==> src/rtl/clk_div_pkg.sv <==
// Shared definitions for the divider ratio controller: FSM state codes,
// default divider parameters and a small sizing helper.
package clk_div_pkg;

    // FSM state codes (2-bit encoding)
    localparam logic [1:0] ST_IDLE   = 2'd0;
    localparam logic [1:0] ST_DRAIN  = 2'd1;
    localparam logic [1:0] ST_HOLD   = 2'd2;
    localparam logic [1:0] ST_SETTLE = 2'd3;

    // Default configuration of the divider controller
    localparam int WIDTH_DEF         = 4;
    localparam int N_DEFAULT_DEF     = 3;
    localparam int N_MIN_DEF         = 2;
    localparam int SETTLE_CYCLES_DEF = 2;

    // Larger of two integers, used to size the shared down-counter
    function automatic int max_int(input int a, input int b);
        return (a > b) ? a : b;
    endfunction

endpackage

==> src/rtl/clk_div_wdog.sv <==
// Loadable down-counter with a zero flag. The controller uses it both as the
// DRAIN watchdog and as the SETTLE cycle counter. The count stops at zero so
// it never wraps.
module clk_div_wdog #(
    parameter int CW = 5
) (
    input  logic          clk,
    input  logic          reset,
    input  logic          load,
    input  logic [CW-1:0] load_val,
    input  logic          dec,
    output logic          cnt_zero
);

    logic [CW-1:0] cnt_q;
    logic [CW-1:0] cnt_d;

    // Next count: a load wins over a decrement; the count holds at zero
    always_comb begin
        cnt_d = cnt_q;
        if (load) begin
            cnt_d = load_val;
        end else if (dec && (cnt_q != {CW{1'b0}})) begin
            cnt_d = cnt_q - {{(CW-1){1'b0}}, 1'b1};
        end else begin
            cnt_d = cnt_q;
        end
    end

    // Count register
    always_ff @(posedge clk) begin
        if (reset) begin
            cnt_q <= {CW{1'b0}};
        end else begin
            cnt_q <= cnt_d;
        end
    end

    assign cnt_zero = (cnt_q == {CW{1'b0}});

endmodule

==> src/rtl/clk_div_ratio_ctrl.sv <==
// Run-time divisor controller for the core clock divider. It accepts a new
// divisor and waits for a divider period boundary. It then gates the divided
// clock, holds the divider in reset for one cycle while loading the new N, and
// lets the divider settle before ungating.
// Optional feature: define CLK_DIV_CTRL_STATS_EN to add the change_cnt and
// wdog_hit status outputs.
module clk_div_ratio_ctrl
    import clk_div_pkg::*;
#(
    parameter int WIDTH         = WIDTH_DEF,
    parameter int N_DEFAULT     = N_DEFAULT_DEF,
    parameter int N_MIN         = N_MIN_DEF,
    parameter int SETTLE_CYCLES = SETTLE_CYCLES_DEF
) (
    input  logic             clk,
    input  logic             reset,
    input  logic             req_valid,
    input  logic [WIDTH-1:0] req_n,
    output logic             req_ready,
    output logic             req_err,
    input  logic             div_wrap,
    output logic [WIDTH-1:0] div_n,
    output logic             div_reset,
    output logic             clk_gate_en,
    output logic             busy
`ifdef CLK_DIV_CTRL_STATS_EN
    ,
    output logic [15:0]      change_cnt,
    output logic             wdog_hit
`endif
);

    localparam int WD_W  = $clog2((2**WIDTH) + 1);
    localparam int ST_W  = $clog2(SETTLE_CYCLES + 1);
    localparam int CNT_W = max_int(WD_W, ST_W);

    // The DRAIN watchdog gives 2^WIDTH cycles (counts 2^WIDTH-1 down to 0)
    localparam logic [CNT_W-1:0] WDOG_LOAD   = CNT_W'((2**WIDTH) - 1);
    localparam logic [CNT_W-1:0] SETTLE_LOAD = CNT_W'(SETTLE_CYCLES - 1);
    localparam logic [WIDTH-1:0] N_DEF_V     = WIDTH'(N_DEFAULT);
    localparam logic [WIDTH-1:0] N_MIN_V     = WIDTH'(N_MIN);

    logic [1:0]       state_q,       state_d;
    logic [WIDTH-1:0] pending_q,     pending_d;
    logic [WIDTH-1:0] div_n_q,       div_n_d;
    logic             div_reset_q,   div_reset_d;
    logic             clk_gate_en_q, clk_gate_en_d;
    logic             req_ready_q,   req_ready_d;
    logic             req_err_q,     req_err_d;
    logic             busy_q,        busy_d;

    logic             accept_s;
    logic             change_s;
    logic             cnt_load_s;
    logic [CNT_W-1:0] cnt_load_val_s;
    logic             cnt_dec_s;
    logic             cnt_zero_s;

    clk_div_wdog #(
        .CW (CNT_W)
    ) u_wdog (
        .clk      (clk),
        .reset    (reset),
        .load     (cnt_load_s),
        .load_val (cnt_load_val_s),
        .dec      (cnt_dec_s),
        .cnt_zero (cnt_zero_s)
    );

    // FSM next-state, pending divisor, error pulse and counter control
    always_comb begin
        accept_s       = req_valid & req_ready_q;
        state_d        = state_q;
        pending_d      = pending_q;
        req_err_d      = 1'b0;
        change_s       = 1'b0;
        cnt_load_s     = 1'b0;
        cnt_load_val_s = {CNT_W{1'b0}};
        cnt_dec_s      = 1'b0;
        case (state_q)
            ST_IDLE: begin
                if (accept_s) begin
                    if (req_n < N_MIN_V) begin
                        req_err_d = 1'b1;
                    end else if (req_n == div_n_q) begin
                        // Same divisor: nothing to change, keep running ungated
                        state_d = ST_IDLE;
                    end else begin
                        pending_d      = req_n;
                        state_d        = ST_DRAIN;
                        cnt_load_s     = 1'b1;
                        cnt_load_val_s = WDOG_LOAD;
                    end
                end else begin
                    state_d = ST_IDLE;
                end
            end
            ST_DRAIN: begin
                if (div_wrap) begin
                    state_d  = ST_HOLD;
                    change_s = 1'b1;
                end else if (cnt_zero_s) begin
                    // Divider never reported a boundary: switch anyway
                    state_d  = ST_HOLD;
                    change_s = 1'b1;
                end else begin
                    cnt_dec_s = 1'b1;
                end
            end
            ST_HOLD: begin
                state_d        = ST_SETTLE;
                cnt_load_s     = 1'b1;
                cnt_load_val_s = SETTLE_LOAD;
            end
            ST_SETTLE: begin
                if (cnt_zero_s) begin
                    state_d = ST_IDLE;
                end else begin
                    cnt_dec_s = 1'b1;
                end
            end
            default: begin
                state_d = ST_HOLD;
            end
        endcase
    end

    // Output decode from the next state so every output leaves a flop.
    // The gate stays open through DRAIN and closes together with HOLD entry.
    always_comb begin
        div_n_d       = change_s ? pending_q : div_n_q;
        div_reset_d   = (state_d == ST_HOLD);
        clk_gate_en_d = (state_d == ST_IDLE) || (state_d == ST_DRAIN);
        req_ready_d   = (state_d == ST_IDLE);
        busy_d        = (state_d != ST_IDLE);
    end

    // Controller state and registered outputs
    always_ff @(posedge clk) begin
        if (reset) begin
            state_q       <= ST_HOLD;
            pending_q     <= N_DEF_V;
            div_n_q       <= N_DEF_V;
            div_reset_q   <= 1'b1;
            clk_gate_en_q <= 1'b0;
            req_ready_q   <= 1'b0;
            req_err_q     <= 1'b0;
            busy_q        <= 1'b1;
        end else begin
            state_q       <= state_d;
            pending_q     <= pending_d;
            div_n_q       <= div_n_d;
            div_reset_q   <= div_reset_d;
            clk_gate_en_q <= clk_gate_en_d;
            req_ready_q   <= req_ready_d;
            req_err_q     <= req_err_d;
            busy_q        <= busy_d;
        end
    end

    assign req_ready   = req_ready_q;
    assign req_err     = req_err_q;
    assign div_n       = div_n_q;
    assign div_reset   = div_reset_q;
    assign clk_gate_en = clk_gate_en_q;
    assign busy        = busy_q;

`ifdef CLK_DIV_CTRL_STATS_EN
    logic [15:0] change_cnt_q, change_cnt_d;
    logic        wdog_hit_q,   wdog_hit_d;
    logic        wdog_exp_s;

    // Saturating count of request-driven divisor changes; sticky watchdog flag
    always_comb begin
        wdog_exp_s   = (state_q == ST_DRAIN) && !div_wrap && cnt_zero_s;
        change_cnt_d = change_cnt_q;
        if (change_s && (change_cnt_q != 16'hFFFF)) begin
            change_cnt_d = change_cnt_q + 16'd1;
        end else begin
            change_cnt_d = change_cnt_q;
        end
        wdog_hit_d = wdog_hit_q | wdog_exp_s;
    end

    // Statistics registers
    always_ff @(posedge clk) begin
        if (reset) begin
            change_cnt_q <= 16'd0;
            wdog_hit_q   <= 1'b0;
        end else begin
            change_cnt_q <= change_cnt_d;
            wdog_hit_q   <= wdog_hit_d;
        end
    end

    assign change_cnt = change_cnt_q;
    assign wdog_hit   = wdog_hit_q;
`endif

endmodule

==> config.mk <==
export PLATFORM = asap7
export DESIGN_NAME = clk_div_ratio_ctrl
export DESIGN_NICKNAME = d
export VERILOG_FILES = /design/src/rtl/clk_div_pkg.sv /design/src/rtl/clk_div_wdog.sv /design/src/rtl/clk_div_ratio_ctrl.sv
export SDC_FILE = /design/constraint.sdc
export NUM_CORES = 1
export LEC_CHECK = 0
export BUFFER_PORTS_ARGS = -buffer_cell BUFx4_ASAP7_75t_R
export CAP_MARGIN = 20
export CORE_MARGIN = 2.5
export CORE_UTILIZATION = 50
export CORNER = BC
export DETAILED_ROUTE_END_ITERATION = 10
export PLACE_DENSITY = 0.82
export REMOVE_ABC_BUFFERS = 1
export SLEW_MARGIN = 30
export SYNTH_ARGS = -nofsm -noshare
export SYNTH_HDL_FRONTEND = slang
export SYNTH_HIERARCHICAL = 1
export SYNTH_MINIMUM_KEEP_SIZE = 0
export SYNTH_SLANG_ARGS = --single-unit
==> constraint.sdc <==
# times in ps, capacitances in fF
create_clock -name clk -period 235 [get_ports clk]
set_clock_uncertainty 15 [all_clocks]
set_input_delay 47 -clock clk [delete_from_list [all_inputs] [get_ports clk]]
set_output_delay 47 -clock clk [all_outputs]
set_load 0.5 [all_outputs]
# Word-level counts from Yosys, hierarchy flattened

Cells that the tools add are included.

Register bits after elaboration: 20
Output and inout bits: 9
Word-level logic and storage cells: 56

Add/sub/neg operators: 1
Magnitude comparators: 1
Eq/ne operators: 6
Multiplexer cells: 24
Bitwise operators: 5
Reductions and logical operators: 10

Operators with widths:

| cell                                                                         | number |
|---|---|
| 4-bit two-way mux                                                            | 3 |
| 1-bit two-way mux                                                            | 10 |
| 2-bit two-way mux                                                            | 5 |
| 5-bit two-way mux                                                            | 2 |
| 2-bit one-hot mux with 4 select lines                                        | 1 |
| 4-bit one-hot mux with 2 select lines                                        | 1 |
| 2-bit == test, second input constant                                         | 3 |
| 5-bit zero test                                                              | 1 |
| 5-bit nonzero test                                                           | 1 |
| 5-bit by 1-bit subtractor with 5-bit output, second input constant           | 1 |
| 2-bit by 1-bit == test with 1-bit output, second input constant              | 2 |
| 4-bit == test                                                                | 1 |
| 2-bit zero test                                                              | 2 |
| 4-bit by 2-bit less-than comparator with 1-bit output, second input constant | 1 |
| 1-bit NOT                                                                    | 4 |
| 1-bit one-hot mux with 2 select lines                                        | 2 |
| 4-bit AND reduction                                                          | 1 |
| 2-bit nonzero test                                                           | 2 |
| 3-bit OR reduction                                                           | 1 |
| 1-bit AND                                                                    | 1 |
| 1-bit logical AND                                                            | 1 |
| 1-bit logical OR                                                             | 1 |

# Logic depth before layout (Yosys ltp)

Gate-level depths: netlist of run 1.

Depth after elaboration: 7
Depth in mapped cells: 10
Gate-level depth less buffers: 9

# Modules after synthesis

The synthesis of run 1 kept the hierarchy.

By module, submodules not included:

| module             | instances | cells each | area an instance (um^2) | sequential area each (um^2) |
|---|---|---|---|---|
| clk_div_ratio_ctrl | 1         | 84         | 10.527                  | 4.374 |
| clk_div_wdog       | 1         | 33         | 4.112                   | 1.458 |

# Worst setup path before layout of run 1

OpenSTA, ideal clock, no wires.

Kind: reg2reg
Start: reg div_n_q[0] (netlist: div_n[0])
End: reg u_wdog.cnt_q[0]
Setup time: 10.1 ps
Data arrival time: 231.8 ps
Path slack: -21.9 ps
Cell stages (with the launch flop): 11
Path buffers: 1
Clock period less this slack: 256.9 ps
Cells stage by stage: DFFHQNx1 -> XNOR2x1 -> OR4x2 -> NAND2x2 -> INVx4 -> AO21x2 -> BUFx2 -> INVx1 -> OA21x2 -> OAI21x1 -> OA211x2

Word-level cells in the longest chain between the ends: 6

RTL lines:

| what                                                    | RTL line                  | RTL |
|---|---|---|
| start: declaration                                      | clk_div_ratio_ctrl.sv:45  | `logic [WIDTH-1:0] div_n_q, div_n_d;` |
| start signal: assignment                                | clk_div_ratio_ctrl.sv:152 | `div_n_q <= div_n_d;` |
| 4-bit == test (*)                                       | clk_div_ratio_ctrl.sv:85  | `end else if (req_n == div_n_q) begin` |
| 1-bit two-way mux (*)                                   | clk_div_ratio_ctrl.sv:85  |  |
| 1-bit two-way mux (*)                                   | clk_div_ratio_ctrl.sv:83  | `if (req_n < N_MIN_V) begin` |
| 1-bit two-way mux (*)                                   | clk_div_ratio_ctrl.sv:82  | `if (accept_s) begin` |
| 1-bit one-hot mux with 2 select lines (*)               | clk_div_ratio_ctrl.sv:80  | `case (state_q)` |
| net cnt_load_s                                          | clk_div_ratio_ctrl.sv:54  | `logic cnt_load_s;` |
| 5-bit two-way mux or 2-bit nonzero test (tied branches) | --                        |  |
| end signal: assignment                                  | clk_div_wdog.sv:33        | `cnt_q <= {CW{1'b0}};` |
| end signal: assignment                                  | clk_div_wdog.sv:35        | `cnt_q <= cnt_d;` |
| end: declaration                                        | clk_div_wdog.sv:15        | `logic [CW-1:0] cnt_q;` |

Mark *: on every way through the listed nets, which the timed path passes. The rest lies on a longest branch.
A chain may end at the register's enable or synchronous reset.

# Worst setup path in the final report of run 1

Start: reg div_n_q[1] (netlist: div_n[1])
End: reg u_wdog.cnt_q[0]

The elaborated chain is that of the path after synthesis.

==> results by group, run 1 <==
Clock tree
  – CTS Root Cell: BUFx2
  – CTS buffer count: 3
  – Clk sinks: 20
  – H-tree levels: 1
  – Clk buf depth: 2
  – Post-CTS Resized: 0
  – TritonCTS clock tree: done
  – Setup bufs post-CTS: 0
  – Clock-pin slew on the worst setup and hold paths: 26 ps
  – Post-CTS Hold Fix Bufs: 0
  – Skew-Pair Late Insertion Delay: 35 ps

Critical path
  – Critical path capture point type: flip-flop
  – Kind of critical path: reg2reg
  – Crit path required time: 255 ps
  – Crit path launch type: flip-flop
  – Crit path max fanout: 3
  – CP arrival: 240 ps

Global route
  – Global Route M3 Usage: 0.0615
  – Pin count of the biggest net entering global routing: 13
  – GRT Resource Usage Total: 0.0323
  – First-pass GRT wire length: 459 um
  – M2 Track Usage GR: 0.0670
  – M4 Resource Use GR: 0.0157
  – GR Overflow Total: 0
  – Vias in the first global route: 1047
  – Grt peak-use layer: M2

Place
  – Placer congestion estimate: 0.468
  – Placed Instances: 183
  – HPWL Detailed: 233 um
  – Number of buffers inserted by port buffering: 16
  – Place WS: -6.59 ps

Floorplan
  – # IOs: 17
  – Die Ht: 10.4 um
  – Site Rows: 19
  – Die area: 108 um2
  – Die Wd: 10.4 um
  – Initial cell density of the core: 0.534
  – Core area: 27.4 um2

Route
  – Via count: 1083
  – DRT Pass-1 Iters: 3
  – DRT antenna net count: 0
  – Via/cell ratio: 5.79
  – # DRC: 0
  – Final WL: 282 um
  – M2 Wirelength: 105 um
  – M3 WL: 137 um
  – WL per Instance: 1.51 um
  – Routed wl M4: 27 um
  – 1st-iter DRT viols: 36

Timing
  – Tcrit/Tclk final: 0.935
  – RSZ-0062 raised after global routing: false
  – Hold_ws: 13.2 ps
  – Hold Fails Final Rpt: 0
  – Slew @ Worst Pin: 56.8 ps
  – Max-slew violations: 0
  – Setup Viol. Count Final: 0
  – Tmin final: 220 ps
  – Setup ws final: 15.2 ps
  – Slew HR: 0.822
  – Fmax: 4550 MHz

Power
  – Sw frac: 0.335
  – Tot Pwr: 0.545 mW
  – Net Sw Power: 0.183 mW
  – Peak VDD IR: 0.0122 V
  – Cell Pwr Density: 28900 nW/um2
  – Leak: 13.0 nW
  – Gate power share: 0.522
  – Cell Int Power: 0.363 mW
  – Clk pwr share: 0.125
  – Sequential power share: 0.353

Worst hold path
  – Min-delay worst type: in2reg

Finish
  – Post-Route Utilization: 0.688
  – Share of layout cells above drive strength 1: 0.389
  – Most frequent cells in the layout: DFFHQNx1, INVx1, BUFx4
  – Area growth from synthesis to layout: 28.9%
  – Final std cells w/o fill: 187
  – N_diodes: 0
  – Final net count: 158
  – Commonest non-fill, non-tap cell in the layout: DFFHQNx1

Yosys
  – Post-Syn Instances: 117
  – Netlist cell types: 26
  – Mapped Area: 14.6 um2
  – Synth warn: 33
  – Seq/Total Area, Yosys: 0.398
  – Syn Area/Cell: 0.125 um2
  – Yosys reg bits: 20

Flow run
  – Max Cap Violations: 0

Outcome
  – Status: completed
-- flip-flops by register name, indices dropped and copies added, names as in the netlist --
signal,cells
req_err,1
clk_gate_en,1
div_reset,1
u_wdog/cnt_q,5
busy,1
div_n,4
req_ready,1
pending_q,4
state_q,2
-- Yosys cell counts --
master,number,area (um2)
DFFHQNx1,20,5.83
INVx1,17,0.744
NAND2x1,12,1.05
NOR2x1,8,0.700
AO21x1,7,0.612
OA211x2,7,0.816
OR3x1,6,0.525
AND4x1,5,0.510
OR2x2,5,0.437
AND3x1,4,0.350
XNOR2x1,4,0.700
BUFx2,3,0.219
OA21x2,3,0.306
AND2x2,2,0.175
AOI21x1,2,0.233
OAI21x1,2,0.233
AND3x2,1,0.102
AND5x1,1,0.117
AO21x2,1,0.102
AOI211x1,1,0.175
INVx4,1,0.0875
NAND2x2,1,0.146
OAI22x1,1,0.146
OR4x2,1,0.117
TIELOx1,1,0.0437
XNOR2x2,1,0.160
-- cells by family after synthesis --
family,Yosys count,synth area share
and+or+nand+nor,46,0.289
other,1,0.00299
AOI/OAI and AO/OA,24,0.179
xor gates and xnor gates,5,0.0588
buffers and inverters,21,0.0717
DFF,20,0.398
-- power by group through the flow --
stage	Sequential [mW]	Clock [mW]	Combinational, mW
floorplan	0.209	0	0.170
global placement	0.198	0	0.281
detailed placement	0.198	0	0.285
CTS	0.192	0.0691	0.286
global route	0.193	0.0720	0.297
finish	0.193	0.0683	0.284
-- final timing paths --
path / start / endpoint / slack (ps) / cells past startpoint
worst min register to register: pending_q[0] / div_n[0] / 35 / 2
worst max-delay path: div_n[1] / u_wdog/cnt_q[0] / 15 / 9
worst max register to register: div_n[1] / u_wdog/cnt_q[0] / 15 / 9
worst min-delay path: reset / state_q[0] / 13 / 2
-- metrics by stage --
step / area (um2) / setup TNS (ps)
after floorplan: 14.4 / -10.4
after global placement: 18.5 / -11.1
after detailed placement: 18.5 / -15.7
after CTS: 18.9 / 0
after global routing: 18.9 / 0
final: 18.9 / 0
-- worst max-delay path: stages (launching register included) --
cell      delay (ps)
DFFHQNx1          49
XNOR2x1           20
OR4x2             34
NAND2x2           14
INVx4              5
AO21x2            19
INVx1              9
OA21x2            17
OAI21x1            7
OA211x2           27
-- layer usage --
metal / vias to the layer above / part of all wire
M1: 444 / -
M2: 575 / 0.37
M3: 52 / 0.49
M4: 12 / 0.096
M5: 0 / 0.039
M6: 0 / 0
M7: - / 0
-- area by class of cell --
| type | count | area (um2) |
|---|---|---|
| fill | 149 | 8.56 |
| multi-input combinational | 75 | 7.71 |
| sequential | 20 | 5.83 |
| timing repair buffer | 31 | 3.00 |
| tap | 38 | 1.11 |
| inverter | 18 | 0.831 |
| clock buffer | 4 | 0.335 |
| tie | 1 | 0.0437 |
Power figures use the tool's default switching activity.
==> inputs of run 2 (changes only) <==
--- a/config.mk
+++ b/config.mk
@@ -7,10 +7,12 @@
 export LEC_CHECK = 0
 export BUFFER_PORTS_ARGS = -buffer_cell BUFx4_ASAP7_75t_R
 export CAP_MARGIN = 20
+export CORE_ASPECT_RATIO = 1.4
 export CORE_MARGIN = 2.5
 export CORE_UTILIZATION = 50
 export CORNER = BC
 export DETAILED_ROUTE_END_ITERATION = 10
+export GPL_TIMING_DRIVEN = 0
 export PLACE_DENSITY = 0.82
 export REMOVE_ABC_BUFFERS = 1
 export SLEW_MARGIN = 30
==> results by group, run 2 (synthesis gave the netlist of run 1 again) <==
Finish
  – Commonest non-fill, non-tap cell in the layout: DFFHQNx1
  – Share of layout cells above drive strength 1: 0.369 (-0.0205)
  – N_diodes: 0 (unchanged)
  – Final Cell Area: 18.5 um2 (-1.8%)
  – Largest reg by FF count: u_wdog/cnt_q
  – Most frequent cells in the layout: DFFHQNx1, INVx1, BUFx4
  – Post-Route Utilization: 0.696 (+0.00813)
  – Area growth from synthesis to layout: 26.6%
  – Max reg flops: 5 (unchanged)
  – Final net count: 150 (-5.1%)
  – Final std cells w/o fill: 185 (-1.1%)

Critical path
  – Crit path required time: 254 ps (about the same)
  – CP arrival: 249 ps (+9 ps)
  – Critical path capture point type: flip-flop
  – Crit path launch type: flip-flop
  – Crit path max fanout: 6 (+3)
  – Kind of critical path: reg2reg

Timing
  – Slew HR: 0.823 (about the same)
  – RSZ-0062 raised after global routing: false
  – Fmax: 4360 MHz (-4.2%)
  – Tmin final: 229 ps (+9.73 ps)
  – Hold Fails Final Rpt: 0 (unchanged)
  – Tcrit/Tclk final: 0.977 (+0.0414)
  – Max-slew violations: 0 (unchanged)
  – Slew @ Worst Pin: 56.6 ps (-0.210 ps)
  – Setup tns final: 0 ps (unchanged)
  – Setup ws final: 5.50 ps (-9.73 ps)
  – Hold_ws: 13.4 ps (+0.211 ps)
  – Setup Viol. Count Final: 0 (unchanged)

Clock tree
  – TritonCTS clock tree: done
  – Post-CTS Hold Fix Bufs: 0 (unchanged)
  – CTS Root Cell: BUFx2
  – CTS buffer count: 3 (unchanged)
  – Clk sinks: 20 (unchanged)
  – Skew-Pair Late Insertion Delay: 35 ps (about the same)
  – Clock-pin slew on the worst setup and hold paths: 26 ps (about the same)
  – H-tree levels: 1 (unchanged)
  – Clk buf depth: 2 (unchanged)

Place
  – Placer congestion estimate: 0.485 (+3.6%)
  – Placed Instances: 174 (-4.9%)
  – Number of buffers inserted by port buffering: 16 (unchanged)
  – Place WS: -39.9 ps (-33.3 ps)
  – HPWL Detailed: 211 um (-9.5%)
  – Dpl cell area: 17.3 um2 (-6.5%)

Route
  – 1st-iter DRT viols: 31 (-14%)
  – Final WL: 266 um (-5.7%)
  – DRT Pass-1 Iters: 2 (-1)
  – Via count: 1008 (-6.9%)
  – Via/cell ratio: 5.45 (-5.9%)
  – WL per Instance: 1.44 um (-4.7%)
  – # DRC: 0 (unchanged)
  – DRT antenna net count: 0 (unchanged)

Power
  – Cell Pwr Density: 27600 nW/um2 (-4.5%)
  – Sequential power share: 0.407 (+0.054)
  – Sw frac: 0.347 (+0.0115)
  – Peak VDD IR: 0.0108 V (-11%)
  – Clk pwr share: 0.131 (+0.006)
  – Net Sw Power: 0.177 mW (-2.9%)
  – Leak: 12.4 nW (-4.6%)
  – Gate power share: 0.462 (-0.060)
  – Cell Int Power: 0.334 mW (-7.8%)
  – Tot Pwr: 0.512 mW (-6.2%)

Global route
  – GR Overflow Total: 0 (unchanged)
  – Pin count of the biggest net entering global routing: 13 (unchanged)
  – First-pass GRT wire length: 443 um (-3.5%)
  – Vias in the first global route: 981 (-6.3%)
  – GRT Resource Usage Total: 0.0308 (-0.00143)

Floorplan
  – Site Rows: 22 (+3)
  – Initial cell density of the core: 0.550 (+0.0161)
  – # IOs: 17 (unchanged)
  – Core area: 26.6 um2 (-2.9%)
  – Die Wd: 9.57 um (-8.0%)
  – Die Ht: 11.4 um (+9.5%)
  – Die area: 109 um2 (+0.70%)

Flow run
  – Max Cap Violations: 0 (unchanged)

Outcome
  – Status: completed

Worst hold path
  – Min-delay worst type: in2reg
[run 2: cell count changes in the layout (fill, tap and decap cells not counted), sizes merged]
cell / previous run / this run
BUF: 35 / 27
[run 2: cell type report]
| type | count | area, um2 |
|---|---|---|
| repair buffers | 23 | 2.30 |
| fillers | 150 | 8.09 |
| well taps | 44 | 1.28 |
| multi-input cells | 75 | 7.89 |
| inverters | 18 | 0.846 |
| flip-flops and latches | 20 | 5.83 |
| tie cells | 1 | 0.0437 |
| clock buffers | 4 | 0.335 |
[run 2: repair_timing]
| action | 4_1_cts | 5_1_grt |
|---|---|---|
| pin swaps | 1 | 0 |
| setup buffers | 5 | 2 |
| setup endpoints to repair | 1 | 2 |
| cloned | 0 | 0 |
| gates resized for setup | 1 | 1 |
[run 2: path summary, 6_finish.rpt]
path / start / end / slack (ps) / depth (start not counted)
setup / recovery: div_n[0] / u_wdog/cnt_q[0] / 6 / 9
hold / removal: reset / u_wdog/cnt_q[1] / 13 / 2
setup reg to reg: div_n[0] / u_wdog/cnt_q[0] / 6 / 9
hold reg to reg: pending_q[1] / div_n[1] / 35 / 2
[run 2: worst max-delay path, cell delays in order, from the launching register on]
cell and delay, ps:
DFFHQNx1 46, XNOR2x1 18, OR4x2 39, NAND2x2 15, INVx4 9, AO21x2 24
INVx2 9, OA21x2 17, OAI21x1 7, OA211x2 27
[run 2: routing by layer]
metal  GRT usage  routed length (um)
M7             0                   0
M3        0.0601                 128
M2        0.0639                 103
M6             0                   0
M4        0.0125                  22
M5        0.0134                  11
[run 2: power by group through the flow]
stage	Clock, mW	Combinational [mW]	Sequential (mW)
2_1_floorplan	0	0.170	0.209
3_3_place_gp	0	0.207	0.211
3_5_place_dp	0	0.209	0.212
4_1_cts	0.0682	0.229	0.207
5_1_grt	0.0726	0.246	0.210
6_report	0.0671	0.236	0.208
==> inputs of run 3 (changes only) <==
==> constraint.sdc (replaced) <==
# times in ps, capacitances in fF
create_clock -name clk -period 200 [get_ports clk]
set_clock_uncertainty 15 [all_clocks]
set_input_delay 40 -clock clk [delete_from_list [all_inputs] [get_ports clk]]
set_output_delay 40 -clock clk [all_outputs]
set_load 0.5 [all_outputs]
==> results by group, run 3 (synthesis gave the netlist of run 1 again) <==
Place
  – HPWL Detailed: 211 um (unchanged)
  – Place WS: -67.9 ps (-28.0 ps)
  – Placed Instances: 174 (unchanged)
  – Placer congestion estimate: 0.485 (unchanged)
  – Number of buffers inserted by port buffering: 16 (unchanged)

Critical path
  – Critical path capture point type: flip-flop
  – Kind of critical path: reg2reg
  – Crit path launch type: flip-flop
  – CP arrival: 235 ps (-14 ps)
  – Crit path required time: 219 ps (-35 ps)
  – Crit path max fanout: 4 (-2)

Finish
  – Fillers: 141 (-6.0%)
  – Most frequent cells in the layout: DFFHQNx1, INVx1, BUFx4
  – N_diodes: 0 (unchanged)
  – Largest reg by FF count: u_wdog/cnt_q
  – Share of layout cells above drive strength 1: 0.423 (+0.0540)
  – Final std cells w/o fill: 193 (+4.3%)
  – Commonest non-fill, non-tap cell in the layout: DFFHQNx1
  – Area growth from synthesis to layout: 31.7%
  – Max reg flops: 5 (unchanged)
  – Final net count: 158 (+5.3%)

Timing
  – Tmin final: 216 ps (-13.9 ps)
  – Hold_ws: 8.06 ps (-5.37 ps)
  – RSZ-0062 raised after global routing: true
  – Hold Fails Final Rpt: 0 (unchanged)
  – Slew @ Worst Pin: 58.1 ps (+1.45 ps)
  – Tcrit/Tclk final: 1.08 (+0.102)
  – Slew HR: 0.819 (-0.00452)
  – Max-slew violations: 0 (unchanged)
  – Fmax: 4640 MHz (+6.4%)
  – Setup ws final: -15.6 ps (-21.1 ps)
  – Setup Viol. Count Final: 5 (+5)

Clock tree
  – Clock-pin slew on the worst setup and hold paths: 25 ps (about the same)
  – H-tree levels: 1 (unchanged)
  – Post-CTS Hold Fix Bufs: 0 (unchanged)
  – Clk sinks: 20 (unchanged)
  – Skew-Pair Late Insertion Delay: 34 ps (about the same)
  – CTS buffer count: 3 (unchanged)
  – Clk buf depth: 2 (unchanged)
  – TritonCTS clock tree: done
  – CTS Root Cell: BUFx2

Floorplan
  – Core area: 26.6 um2 (unchanged)
  – Initial cell density of the core: 0.550 (unchanged)
  – Die Ht: 11.4 um (unchanged)
  – Die Wd: 9.57 um (unchanged)
  – Site Rows: 22 (unchanged)
  – Die area: 109 um2 (unchanged)
  – # IOs: 17 (unchanged)

Global route
  – Vias in the first global route: 1054 (+7.4%)
  – First-pass GRT wire length: 486 um (+9.7%)
  – Pin count of the biggest net entering global routing: 13 (unchanged)
  – GRT Resource Usage Total: 0.0337 (+0.00284)
  – GR Overflow Total: 0 (unchanged)

Route
  – WL per Instance: 1.49 um (+3.4%)
  – Via count: 1060 (+5.2%)
  – DRT Pass-1 Iters: 2 (unchanged)
  – 1st-iter DRT viols: 29 (-6.5%)
  – Via/cell ratio: 5.49 (+0.80%)
  – M2 Wirelength: 108 um (+4.9%)
  – M3 WL: 144 um (+13%)
  – Final WL: 287 um (+7.9%)
  – DRT antenna net count: 0 (unchanged)
  – # DRC: 0 (unchanged)
  – Routed wl M4: 21 um (-4.5%)

Worst hold path
  – Min-delay worst type: in2reg

Power
  – Net Sw Power: 0.216 mW (+22%)
  – Leak: 13.3 nW (+7.0%)
  – Cell Pwr Density: 33000 nW/um2 (+19%)
  – Sw frac: 0.340 (-0.00636)
  – Cell Int Power: 0.419 mW (+25%)
  – Clk pwr share: 0.123 (-0.008)
  – Sequential power share: 0.368 (-0.039)
  – Peak VDD IR: 0.0131 V (+21%)
  – Gate power share: 0.508 (+0.046)

Outcome
  – Status: complete, but fails checks
  – Violated checks: negative setup slack

Flow run
  – Max Cap Violations: 0 (unchanged)
==> run 3: cell count changes in the layout (fill, tap and decap cells not counted) <==
| cell | before | now |
|---|---|---|
| BUFx3 | 6 | 14 |
| DFFHQNx1 | 20 | 17 |
| DFFHQNx2 | 0 | 3 |
==> run 3: per-stage QoR <==
step                      utilization  power, mW  instance area [um2]  TNS [ps]
final                           0.724      0.635                 19.3     -72.6
after global routing            0.724      0.656                 19.3     -98.2
after CTS                       0.721      0.634                 19.2     -62.2
after detailed placement        0.651      0.495                 17.3      -239
after global placement          0.651      0.492                 17.3      -235
after floorplan                     -      0.446                 14.4      -131
==> run 3: critical path, cell delays in order, from the launching register on <==
cell and delay [ps]:
DFFHQNx1 45, XNOR2x1 18, OR4x2 35, NAND2x2 13, INVx4 6, AO21x2 22
INVx2 9, OA21x2 17, OAI21x1 7, OA211x2 26
==> run 3: area by class of cell <==
class | instances | area (um2) | share of cell area
inverter | 18 | 0.846 | 0.0439
tie | 1 | 0.0437 | 0.00227
clock buffer | 4 | 0.335 | 0.0174
multi-input combinational | 75 | 7.89 | 0.409
timing repair buffer | 31 | 3.00 | 0.156
tap | 44 | 1.28 | 0.0666
sequential | 20 | 5.88 | 0.305
==> run 3: repair_timing <==
item / in CTS / in global routing
setup buffers: 14 / 1
gates resized for setup: 5 / 0
endpoints found under the setup margin: 6 / 5
pin swaps: 7 / 3
==> run 3: layer usage <==
metal | GRT usage | up-vias | part of all wire
M3 | 0.0679 | 44 | 0.50
M2 | 0.0707 | 561 | 0.38
M1 | - | 444 | -
M5 | 0.0123 | 0 | 0.038
M4 | 0.0117 | 11 | 0.073
M6 | 0 | 0 | 0
M7 | 0 | - | 0
==> run 3: power by group through the flow <==
stage | Combinational (mW) | Sequential [mW] | Clock (mW)
6_report | 0.323 | 0.234 | 0.0784
5_1_grt | 0.336 | 0.236 | 0.0844
4_1_cts | 0.320 | 0.234 | 0.0801
3_5_place_dp | 0.246 | 0.249 | 0
3_3_place_gp | 0.244 | 0.248 | 0
2_1_floorplan | 0.200 | 0.245 | 0
==> run 3: worst paths after layout <==
| path | endpoint | slack (ps) | depth (start not counted) | from |
|---|---|---|---|---|
| setup reg to reg | u_wdog/cnt_q[0] | -16 | 9 | div_n[1] |
| hold / removal | u_wdog/cnt_q[1] | 8 | 2 | reset |
| setup / recovery | u_wdog/cnt_q[0] | -16 | 9 | div_n[1] |
| hold reg to reg | div_n[1] | 35 | 2 | pending_q[1] |
